## src/rtl/uart_rx_core.sv

```systemverilog
`default_nettype none
// ============================================================================
//  Module      : uart_rx_core
//  Description : 8N1 UART receiver, LSB first, oversampled on hwclk with a
//                valid/ready output, framing-error and overrun pulses.
//  Revision    : 1.0 - initial release
// ============================================================================
module uart_rx_core #(
    parameter int SOURCE_CLK = 12000000,
    parameter int TARGET_CLK = 9600,
    parameter int N          = SOURCE_CLK / TARGET_CLK,
    parameter int HALF       = N / 2
) (
    input  logic       hwclk,
    input  logic       rst,
    input  logic       ftdi_rx,
    output logic [7:0] rx_data,
    output logic       rx_valid,
    input  logic       rx_ready,
    output logic       frame_err,
    output logic       overrun,
    output logic       busy
);

    localparam int               c_cnt_w    = $clog2(N);
    localparam logic [c_cnt_w-1:0] c_cnt_last = c_cnt_w'(N - 1);
    localparam logic [c_cnt_w-1:0] c_cnt_half = c_cnt_w'(HALF - 1);

    localparam logic [1:0] c_st_idle  = 2'd0;
    localparam logic [1:0] c_st_start = 2'd1;
    localparam logic [1:0] c_st_data  = 2'd2;
    localparam logic [1:0] c_st_stop  = 2'd3;

    logic               r_sync;
    logic               r_rx_s;
    logic               r_prev;
    logic [1:0]         r_state;
    logic [c_cnt_w-1:0] r_cnt;
    logic [2:0]         r_bit;
    logic [7:0]         r_shift;
    logic               r_deliver;
    logic [7:0]         r_rx_data;
    logic               r_rx_valid;
    logic               r_frame_err;
    logic               r_overrun;

    logic [1:0]         w_state_nxt;
    logic [c_cnt_w-1:0] w_cnt_nxt;
    logic [2:0]         w_bit_nxt;
    logic               w_shift_en;
    logic               w_stop_ok;
    logic               w_stop_bad;

    always_comb begin
        w_state_nxt = r_state;
        w_cnt_nxt   = r_cnt + 1'b1;
        w_bit_nxt   = r_bit;
        w_shift_en  = 1'b0;
        w_stop_ok   = 1'b0;
        w_stop_bad  = 1'b0;
        case (r_state)
            c_st_idle: begin
                w_cnt_nxt = '0;
                // Only a genuine high-to-low transition arms the receiver, so a
                // line stuck low after a break stays quiet.
                if (r_prev && !r_rx_s) begin
                    w_state_nxt = c_st_start;
                end
            end
            c_st_start: begin
                if (r_cnt == c_cnt_half) begin
                    w_cnt_nxt   = '0;
                    w_bit_nxt   = 3'd0;
                    w_state_nxt = r_rx_s ? c_st_idle : c_st_data;
                end
            end
            c_st_data: begin
                if (r_cnt == c_cnt_last) begin
                    w_cnt_nxt  = '0;
                    w_shift_en = 1'b1;
                    w_bit_nxt  = r_bit + 1'b1;
                    if (r_bit == 3'd7) begin
                        w_state_nxt = c_st_stop;
                    end
                end
            end
            c_st_stop: begin
                // Leaving at mid-stop-bit lets a back-to-back start edge be seen.
                if (r_cnt == c_cnt_last) begin
                    w_cnt_nxt   = '0;
                    w_state_nxt = c_st_idle;
                    w_stop_ok   = r_rx_s;
                    w_stop_bad  = !r_rx_s;
                end
            end
            default: begin
                w_cnt_nxt   = '0;
                w_state_nxt = c_st_idle;
            end
        endcase
    end

    always_ff @(posedge hwclk) begin
        if (rst) begin
            r_sync      <= 1'b1;
            r_rx_s      <= 1'b1;
            r_prev      <= 1'b1;
            r_state     <= c_st_idle;
            r_cnt       <= '0;
            r_bit       <= 3'd0;
            r_shift     <= 8'h00;
            r_deliver   <= 1'b0;
            r_rx_data   <= 8'h00;
            r_rx_valid  <= 1'b0;
            r_frame_err <= 1'b0;
            r_overrun   <= 1'b0;
        end else begin
            r_sync      <= ftdi_rx;
            r_rx_s      <= r_sync;
            r_prev      <= r_rx_s;
            r_state     <= w_state_nxt;
            r_cnt       <= w_cnt_nxt;
            r_bit       <= w_bit_nxt;
            r_deliver   <= w_stop_ok;
            r_frame_err <= w_stop_bad;
            r_overrun   <= 1'b0;
            if (w_shift_en) begin
                r_shift <= {r_rx_s, r_shift[7:1]};
            end
            if (r_deliver) begin
                if (!r_rx_valid || rx_ready) begin
                    r_rx_data  <= r_shift;
                    r_rx_valid <= 1'b1;
                end else begin
                    r_overrun  <= 1'b1;
                end
            end else if (r_rx_valid && rx_ready) begin
                r_rx_valid <= 1'b0;
            end
        end
    end

    assign rx_data   = r_rx_data;
    assign rx_valid  = r_rx_valid;
    assign frame_err = r_frame_err;
    assign overrun   = r_overrun;
    assign busy      = (r_state != c_st_idle);

endmodule
`default_nettype wire

```

## config.mk

```make
export PLATFORM = ihp-sg13g2
export DESIGN_NAME = uart_rx_core
export DESIGN_NICKNAME = d
export VERILOG_FILES = /design/src/rtl/uart_rx_core.sv
export SDC_FILE = /design/constraint.sdc
export NUM_CORES = 1
export LEC_CHECK = 0
export ABC_CLOCK_PERIOD_IN_PS = 3100
export BUFFER_PORTS_ARGS = -buffer_cell sg13g2_buf_2
export CAP_MARGIN = 15
export CORE_MARGIN = 20
export CORE_UTILIZATION = 34
export DETAILED_ROUTE_END_ITERATION = 7
export GPL_TIMING_DRIVEN = 0
export PLACE_DENSITY = 0.48
export SLEW_MARGIN = 5
export SYNTH_ARGS = -nofsm -noshare
export SYNTH_HDL_FRONTEND = slang
export SYNTH_SLANG_ARGS = --single-unit
```

## constraint.sdc

```tcl
create_clock -name hwclk -period 3.1 [get_ports hwclk]
set_clock_uncertainty 0.2 [all_clocks]
set_input_delay 0.31 -clock hwclk [delete_from_list [all_inputs] [get_ports hwclk]]
set_output_delay 0.31 -clock hwclk [all_outputs]
set_load 0.03 [all_outputs]
```

== Word level (Yosys, flattened, before mapping) ==
Index checks and enable logic that the tools add are counted.
Word-level totals
  register bits after elaboration: 39
  input port bits: 4
  output and inout port bits: 12
  word-level logic and storage cells: 64
Operators by class
  add/sub/neg operators: 2
  eq/ne operators: 12
  mux-type cells: 19
  bitwise operators: 3
  reductions and logical operators: 16
Operators with widths (count)
  case mux 11 bit (3 select lines): 1
  two-way mux 11 bit: 2
  two-way mux 2 bit: 6
  adder 11 x 1 -> 11 bit, second input constant: 1
  == test 11 x 10 -> 1 bit, second input constant: 1
  == test 11 bit, second input constant: 1
  inequality test 2 bit, second input constant: 5
  case mux 2 bit (4 select lines): 1
  two-way mux 1 bit: 6
  two-way mux 3 bit: 2
  case mux 3 bit (2 select lines): 1
  nonzero test 2 bit: 3
  AND reduction 5 bit: 1
  == test 2 bit, second input constant: 2
  AND reduction 2 bit: 2
  OR reduction 2 bit: 2
  adder 3 x 1 -> 3 bit, second input constant: 1
  == test 3 bit, second input constant: 1
  NOT 1 bit: 3
  AND reduction 3 bit: 1
  OR reduction 3 bit: 1
  == test 2 x 1 -> 1 bit, second input constant: 1
  logical AND 1 bit: 2
  zero test 1 bit: 2
  3 further kinds: 3

== Depth between registers and ports, before layout ==
Gate-level depths: netlist of the first run.
  depth in word-level cells: 4
  gate-level depth with buffers: 6
  gate-level depth less buffers: 5

== Least setup slack after synthesis of the first run ==
OpenSTA, ideal clock, no wires.
  kind: flip-flop to flip-flop
  start point: reg r_cnt[0]
  end point: reg r_state[0]
  setup time: 138 ps
  data arrival time: 947 ps
  data required time: 2762 ps
  slack: 1814 ps
  stages on the path, launching flop included: 6
  buffers on the path: 0
  period minus slack after synthesis: 1286 ps
  cells stage by stage: dfrbpq_1 -> nor2b_2 -> nand3_1 -> nor4_2 -> mux2_1 -> a221oi_1
On the way
  cells in the longest elaborated chain, start to end: 3
  elaborated cells on any way between the ends: 6
  classes of those cells: 5 x eq/ne; 1 x reduce/logical
Ends and longest elaborated chain
  start: declaration: RTL line 38  | logic [c_cnt_w-1:0] r_cnt;
  start signal: assignment: RTL line 122  | r_cnt <= w_cnt_nxt;
  == test 11 bit or == test 11 x 10 -> 1 bit (tied branches): RTL line 78, 89, 71
  inequality test 2 bit (no line)
  AND reduction 5 bit (no line) (*)
  end signal: assignment: RTL line 108  | r_state <= c_st_idle;
  end signal: assignment: RTL line 121  | r_state <= w_state_nxt;
  end: declaration: RTL line 37  | logic [1:0] r_state;
Every way passes the cells marked *; elsewhere a longest branch is shown, timed or not.
A chain may end at the register's enable or synchronous reset.

== Final worst setup path of the first run ==
  start point: reg r_cnt[2]
  end point: reg r_shift[2]
On the way
  cells in the longest elaborated chain, start to end: 3
Ends and longest elaborated chain
  == test 11 bit: RTL line 78  | if (r_cnt == c_cnt_last) begin
  two-way mux 1 bit: RTL line 78
  two-way mux 1 bit: RTL line 61  | case (r_state)
  end signal: assignment: RTL line 128  | r_shift <= {r_rx_s, r_shift[7:1]};
  end: declaration: RTL line 40  | logic [7:0] r_shift;
No other way between the ends.

==> results of run 1 <==
report_power, final:
group | switching (mW) | internal [mW]
Clock | 0.111 | 0.107
Sequential | 0.00293 | 0.680
Combinational | 0.0185 | 0.00791
placed cells by master, fill, tap and decap left out, types with 2 or more instances in the layout:
cell | Yosys | final
inv_1 | 8 | 9
dfrbpq_1 | 39 | 39
a21oi_2 | 8 | 8
buf_2 | 0 | 14
and3_1 | 3 | 3
nor3_1 | 4 | 4
buf_1 | 4 | 7
nand3_1 | 5 | 5
nor4_2 | 3 | 3
nor2_1 | 16 | 16
o21ai_1 | 4 | 4
or2_1 | 4 | 4
nand2b_1 | 7 | 7
xor2_1 | 4 | 4
a22oi_1 | 2 | 2
and2_1 | 2 | 2
or2_2 | 2 | 2
tiehi | 1 | 39
a21oi_1 | 10 | 10
nand4_1 | 6 | 6
nand2_1 | 33 | 33
xnor2_1 | 7 | 7
nand2_2 | 8 | 8
buf_4 | 1 | 10
critical path, delay by kind of cell, from the launching register on:
| family | cells | cell delay (ns) |
|---|---|---|
| AND/OR/NAND/NOR | 4 | 0.65 |
| buffers and inverters | 2 | 0.26 |
| flip-flops | 1 | 0.20 |
| AO/OA/AOI/OAI | 1 | 0.06 |
flip-flops by register name (all words and copies together), names as in the netlist:
signal,flops
r_prev,1
r_sync,1
rx_valid,1
r_bit,3
frame_err,1
r_shift,8
r_rx_s,1
r_deliver,1
rx_data,8
overrun,1
r_state,2
r_cnt,11
layer usage:
metal	wire [um]	vias up	global-route usage, %
Metal1	-	761	-
Metal2	2610	564	9.33
Metal3	2460	4	6.77
Metal4	20	0	0
Metal5	0	-	0
worst paths after layout:
kind	from	end	slack, ns	cells past startpoint
max reg2reg	r_cnt[2]	r_shift[2]	1.61	7
min reg2reg	r_sync	r_rx_s	0.08	1
max	r_cnt[2]	r_shift[2]	1.61	7
min	ftdi_rx	r_sync	0.05	2
final cells by class:
type / count / area (um^2)
Buffer: 6 / 67.1
Clock buffer: 9 / 131
Clock inverter: 1 / 5.44
Fill cell: 614 / 5470
Inverter: 8 / 43.5
Multi-Input combinational cell: 136 / 1370
Sequential cell: 39 / 1910
Tie cell: 39 / 283
Timing Repair Buffer: 17 / 149
cells by family (layout without fill, tap and decap cells):
kind of cell / after synthesis / after routing / share of synthesized area, %
compound gates: 26 / 26 / 8.59
xor+xnor: 11 / 11 / 4.70
buf+inv: 14 / 41 / 3.26
flops: 39 / 39 / 56.2
mux: 1 / 1 / 0.534
other cells: 1 / 39 / 0.213
simple gates: 98 / 98 / 26.5
==> results.toml, run 1 <==
[outcome]
status = "completed"

[logic_synthesis]
synth_area_mm2 = 0.00340
synth-seq-area-share_pct = 56.2
synth_top_area_cell = "dfrbpq_1"
synth_top_area_share_pct = 56.2
synth_commonest_cells = "39 x dfrbpq_1, 33 x nand2_1, 16 x nor2_1"
synth_most_common_cell = "dfrbpq_1"
syn_inst = 190
ys_ff_latch = 39
synth.area.top_cells = "dfrbpq_1 56%, nand2_1 7.0%, a21oi_2 3.4%, nor2_1 3.4%, xnor2_1 3.0%"
synth_warnings = 1
syn_avg_cell_area_um2 = 17.9
synthFlopType = "dfrbpq_1"
synth_cell_types = 32

[timing]
worst_pin_slew_ns = 0.348
fin_tns_setup_ns = 0
report.final.slew_viol_count = 0
setup_slack_ns = 1.61
whs_ns = 0.0513
relSlewSlack_pct = 86.1
finalSetupViolCount = 0
min_period_over_period_pct = 48.2
hold_violations = 0
rsz0062_at_grt = "no"
drv_fanout = 0
fmax_mhz = 669
fin_crit_ns = 1.49

[die]
dieArea_mm2 = 0.0196
die_h_um = 140
tap_cells = 0
ioPinCount = 16
core_mm2 = 0.00943
rows = 25
die_w_um = 140
start_util_pct = 36.0

[clocking]
h-tree-depth = 3
root_buffer = "buf_4"
postCtsResizedCells = 0
post-cts-setup-buffers = 0
clockBufferDepth = 2
cts_hold_buf = 0
cts_inserted_buffers = 9
cts_tree = "built"
cts_sinks = 39
clock_latency_ns = 0.22
clkSlewWorstSetupHoldPaths_ns = 0.04

[pwr]
p_per_area_mw_per_mm2 = 234
vdd_ir_drop_max_v = 0.00130
p_leak_nw = 349
power_mw = 0.928

[place]
placed_area_mm2 = 0.00382
placedCellCount = 245
dp_hpwl_um = 3840
portBuffers = 14
post-place-ws_ns = 1.60
gp_congestion = 0.465

[worst_setup_path]
cp_cell_sequence = "or2_2 -> nor4_2 -> nand3_1 -> buf_4 -> buf_1 -> nand2_1 -> a21oi_2"
cp-end-kind = "flop"
crit_path_max_incr_delay_ns = 0.24
crit_required_ns = 3.00
critPathLaunchType = "flop"
arrival_ns = 1.40
critPathKind = "reg2reg"
cp_max_fo = 8
crit_slowest_cell = "nor4_2"

[detailed_routing]
drc = 0
route.vias.total = 1329
first_pass_iters = 3
ant_nets = 0
vias_per_cell = 5.21
drtIter0Drc = 46
wl_um = 5100
drt-wirelength-per-cell_um = 20.0

[global_route]
antenna_found_initial = 0
grt_pass1_wl_um = 8480
grt_max_degree = 9
grt_pass1_vias = 1444
grt_overflow = 0
grtUsageTotal_pct = 3.95

[final_layout]
post_layout_nonfiller_instances = 255
design_area_mm2 = 0.00396
final_core_util_pct = 42.0
antenna_cells = 0
final_nets = 260
area_growth_pct = 16.5
drive_gt1_share_pct = 19.2

[min_path]
min_path_type = "in2reg"

[flow_run]
timing.max_cap.violations = 0
(Power assumes the default switching activity.)
==> run 2, diff against run 1 <==
ABC_CLOCK_PERIOD_IN_PS = 1550   (was 3100)
clock period = 1.55 ns   (was 3.1 ns; I/O delays follow)
==> run 2 against run 1 <==
Effect of this change:
- final cell count rose by 2.4%
- worst hold slack better by 0.032 ns
- register-to-register slack got worse by 1.5 ns
- sequential power grew 100%
- non-clock buffer count grew 6
- highest routed layer unchanged
- critical path type unchanged
==> results.toml, run 2 (synthesis gave the netlist of run 1 again) <==
[global_route]
grtUsageTotal_pct = 3.97
grt_overflow = 0
use_metal2_pct = 9.43
grt_pass1_vias = 1453
antenna_found_initial = 0
metal3_usage_pct = 6.77
use_metal4_pct = 0
grt_max_degree = 9
busiest_layer = "Metal2"
grt_pass1_wl_um = 8520

[clocking]
cts_tree = "built"
cts_inserted_buffers = 9
postCtsResizedCells = 0
clock_latency_ns = 0.22
h-tree-depth = 3
clkSlewWorstSetupHoldPaths_ns = 0.04
root_buffer = "buf_4"
cts_sinks = 39
clockBufferDepth = 2

[die]
rows = 25
tap_cells = 0
core_mm2 = 0.00943
ioPinCount = 16
start_util_pct = 36.0
die_h_um = 140
dieArea_mm2 = 0.0196
die_w_um = 140

[worst_setup_path]
reg2regPathDepth = 5
cp-end-kind = "flop"
cp_cell_sequence = "nor2b_2 -> nand3_1 -> nor4_2 -> mux2_1 -> a221oi_1"
cp-startpoint = "r_cnt[0]"
timing.rr.start = "r_cnt[0]"
critPathKind = "reg2reg"
crit_slowest_cell = "dfrbpq_1"
crit_required_ns = 1.43
critPathLaunchType = "flop"
arrival_ns = 1.32
crit_path_max_incr_delay_ns = 0.25
cp_max_fo = 7

[place]
gp_congestion = 0.465
post-place-ws_ns = 0.0510
placedCellCount = 245
portBuffers = 14
dp_hpwl_um = 3840
placed_area_mm2 = 0.00382

[pwr]
power_mw = 1.86
p_leak_nw = 346
p_per_area_mw_per_mm2 = 462
vdd_ir_drop_max_v = 0.00261

[min_path]
hp-start = "r_sync"
whs_path_depth = 1
min_path_type = "reg2reg"

[detailed_routing]
first_pass_iters = 4
ant_nets = 0
drt-wirelength-per-cell_um = 19.6
wl_um = 5130
vias_per_cell = 5.21
drc = 0
route.vias.total = 1361
drtIter0Drc = 49

[final_layout]
design_area_mm2 = 0.00403
antenna_cells = 0
area_growth_pct = 18.6
final-seq-area_mm2 = 0.00191
largest_register_ffs = 11
multiInputGateArea_mm2 = 0.00137
nFillCells = 609
final_core_util_pct = 42.7
final_cell_mix = "39 x dfrbpq_1, 39 x tiehi, 33 x nand2_1"
regMostFlops = "r_cnt"
final_nets = 266
post_layout_nonfiller_instances = 261
drive_gt1_share_pct = 18.8

[timing]
report.final.slew_viol_count = 0
relSlewSlack_pct = 87.6
finalSetupViolCount = 0
fin_tns_setup_ns = 0
setup_slack_ns = 0.111
drv_fanout = 0
worst_pin_slew_ns = 0.310
hold_violations = 0
whs_ns = 0.0828
fin_crit_ns = 1.44
min_period_over_period_pct = 92.8
fmax_mhz = 695

[flow_run]
timing.max_cap.violations = 0

[outcome]
status = "completed"
[run 2: power by group]
part           switching (mW)  total, mW  internal [mW]
Sequential            0.00588       1.37           1.36
Combinational          0.0375     0.0574         0.0198
Clock                   0.223      0.438          0.215
[run 2: layer usage]
layer / routed length (um) / vias to the layer above
Metal1: - / 772
Metal2: 2600 / 583
Metal3: 2490 / 6
Metal4: 31 / 0
Metal5: 0 / -
[run 2: what timing repair did]
action | in CTS | in global routing
endpoints found under the setup margin | 0 | 8
hold buffers | 3 | 0
hold endpoints to repair | 4 | 0
setup buffers | 0 | 3
[run 2: final cells by class]
cell class,count,area share [%]
plain buffers,6,1.67
clock buffers,9,3.24
clock inverters,1,0.135
inverters,8,1.08
multi-input cells,136,34.0
flip-flops and latches,39,47.4
tie cells,39,7.02
repair buffers,23,5.45
[run 2: critical path: cells and delay by family (launching register included)]
kind	cells	cell delay, ns
simple gates	3	0.53
flops	1	0.25
mux	1	0.21
compound gates	1	0.11
[run 2: path summary, 6_finish.rpt]
path                      to  slack, ns
hold reg to reg       r_rx_s       0.08
hold / removal        r_rx_s       0.08
setup reg to reg  r_state[0]       0.11
setup / recovery  r_state[0]       0.11
==> run 3, diff against run 2 <==
CORE_UTILIZATION = 40   (was 34)
PLACE_DENSITY = 0.56   (was 0.48)
RECOVER_POWER = 25   (was not set)
==> run 3 against run 2 <==
Effect of this change:
- final area fell by 0.45%
- critical endpoint is now r_shift[2]
- register-to-register slack about the same
- via count fell by 1.2%
- final cell count stayed put
- setup slack worse by 0.0014 ns
- die area decreased by 11%
- clock power barely moved
- sequential power about the same
==> results.toml, run 3 (synthesis gave the netlist of run 1 again) <==
[place]
dp_hpwl_um = 3760
post-place-ws_ns = 0.0405
portBuffers = 14
placed_area_mm2 = 0.00382
gp_congestion = 0.473

[final_layout]
final_common_cell = "tiehi"
nFillCells = 474
final-seq-area_mm2 = 0.00191
multiInputGateArea_mm2 = 0.00137
final_core_util_pct = 50.4
drive_gt1_share_pct = 14.9
design_area_mm2 = 0.00401
antenna_cells = 0
final_nets = 266
regMostFlops = "r_cnt"
largest_register_ffs = 11
final_cell_mix = "39 x tiehi, 38 x dfrbpq_1, 33 x nand2_1"
area_growth_pct = 18.0

[global_route]
grtUsageTotal_pct = 4.26
grt_max_degree = 9
antenna_found_initial = 0
grt_pass1_vias = 1415
grt_overflow = 0
grt_pass1_wl_um = 8130

[worst_setup_path]
cp-end-kind = "flop"
cp_cell_sequence = "or2_2 -> nor4_2 -> nand3_1 -> buf_4 -> buf_1 -> nand2_1 -> a21oi_2"
crit_buf_inv = 2
crit_required_ns = 1.46
crit_path_max_incr_delay_ns = 0.21
arrival_ns = 1.35
cp.depth = 7
cp_max_fo = 8
cp-startpoint = "r_cnt[2]"
crit_slowest_cell = "dfrbpq_1"
timing.rr.start = "r_cnt[2]"
critPathKind = "reg2reg"
r2r_end = "r_shift[2]"
reg2regPathDepth = 7
critPathLaunchType = "flop"
crit_family = "simple AND/OR/NAND/NOR gates"
r2r_slack_ns = 0.11

[pwr]
vdd_ir_drop_max_v = 0.00838
p_per_area_mw_per_mm2 = 465
p_leak_nw = 259
power_mw = 1.87

[die]
ioPinCount = 16
rows = 23
tap_cells = 0
core_mm2 = 0.00797
start_util_pct = 42.7
die_w_um = 132
dieArea_mm2 = 0.0175
die_h_um = 132

[timing]
relSlewSlack_pct = 88.0
fmax_mhz = 694
finalSetupViolCount = 0
min_period_over_period_pct = 92.9
fin_crit_ns = 1.44
report.final.slew_viol_count = 0
setup_slack_ns = 0.110
worst_pin_slew_ns = 0.302
hold_violations = 0
drv_fanout = 0

[detailed_routing]
vias_per_cell = 5.15
drtIter0Drc = 51
ant_nets = 0
wl_um = 5000
drc = 0
drt-wirelength-per-cell_um = 19.2
route.vias.total = 1345
first_pass_iters = 4

[min_path]
hp-start = "r_sync"
min_path_type = "reg2reg"
min_to = "r_rx_s"
whs_path_depth = 1

[clocking]
cts_inserted_buffers = 9
clockBufferDepth = 2
cts_tree = "built"
h-tree-depth = 3
clock_latency_ns = 0.23
clkSlewWorstSetupHoldPaths_ns = 0.04
cts_sinks = 39
root_buffer = "buf_4"

[outcome]
status = "completed"

[flow_run]
timing.max_cap.violations = 0
==> run 3: what timing repair did <==
item	4_1_cts	5_1_grt
setup endpoints to repair	0	10
setup buffers	0	3
gates resized for setup	0	1
endpoints found under the hold margin	4	0
hold buffers	3	0
==> run 3: metrics by stage <==
step / hold slack (ns) / TNS (ns) / std cells
6_report: 0.0888 / 0 / 261
5_1_grt: 0.107 / -0.0150 / 261
2_1_floorplan: 0.0558 / 0 / 228
4_1_cts: 0.0919 / 0 / 258
3_5_place_dp: 0.0755 / 0 / 245
3_3_place_gp: 0.0686 / 0 / 242
==> run 3: report_power, final <==
group	internal [mW]	switching [mW]
Sequential	1.36	0.00619
Clock	0.215	0.226
Combinational	0.0199	0.0379
Total	1.59	0.270
==> run 3: final cells by class <==
class	instances	area share, %
Buffer	6	1.67
Clock buffer	9	3.25
Multi-Input combinational cell	136	34.2
Clock inverter	1	0.136
Timing Repair Buffer	23	4.97
Tie cell	39	7.05
Sequential cell	39	47.6
Inverter	8	1.08
==> run 3: worst max path at each step <==
stage,to
2_1_floorplan,r_state[0]
3_3_place_gp,r_state[0]
3_5_place_dp,r_shift[2]
4_1_cts,r_shift[2]
5_1_grt,r_shift[2]
6_report,r_shift[2]
==> run 3: per-layer routing <==
layer	track usage (%)	routed length (um)	up-vias	share of wire, %
Metal2	10.5	2790	569	56
Metal3	6.94	2160	12	43
Metal1	-	-	764	-
Metal4	0	51	0	1.0
Metal5	0	0	-	0
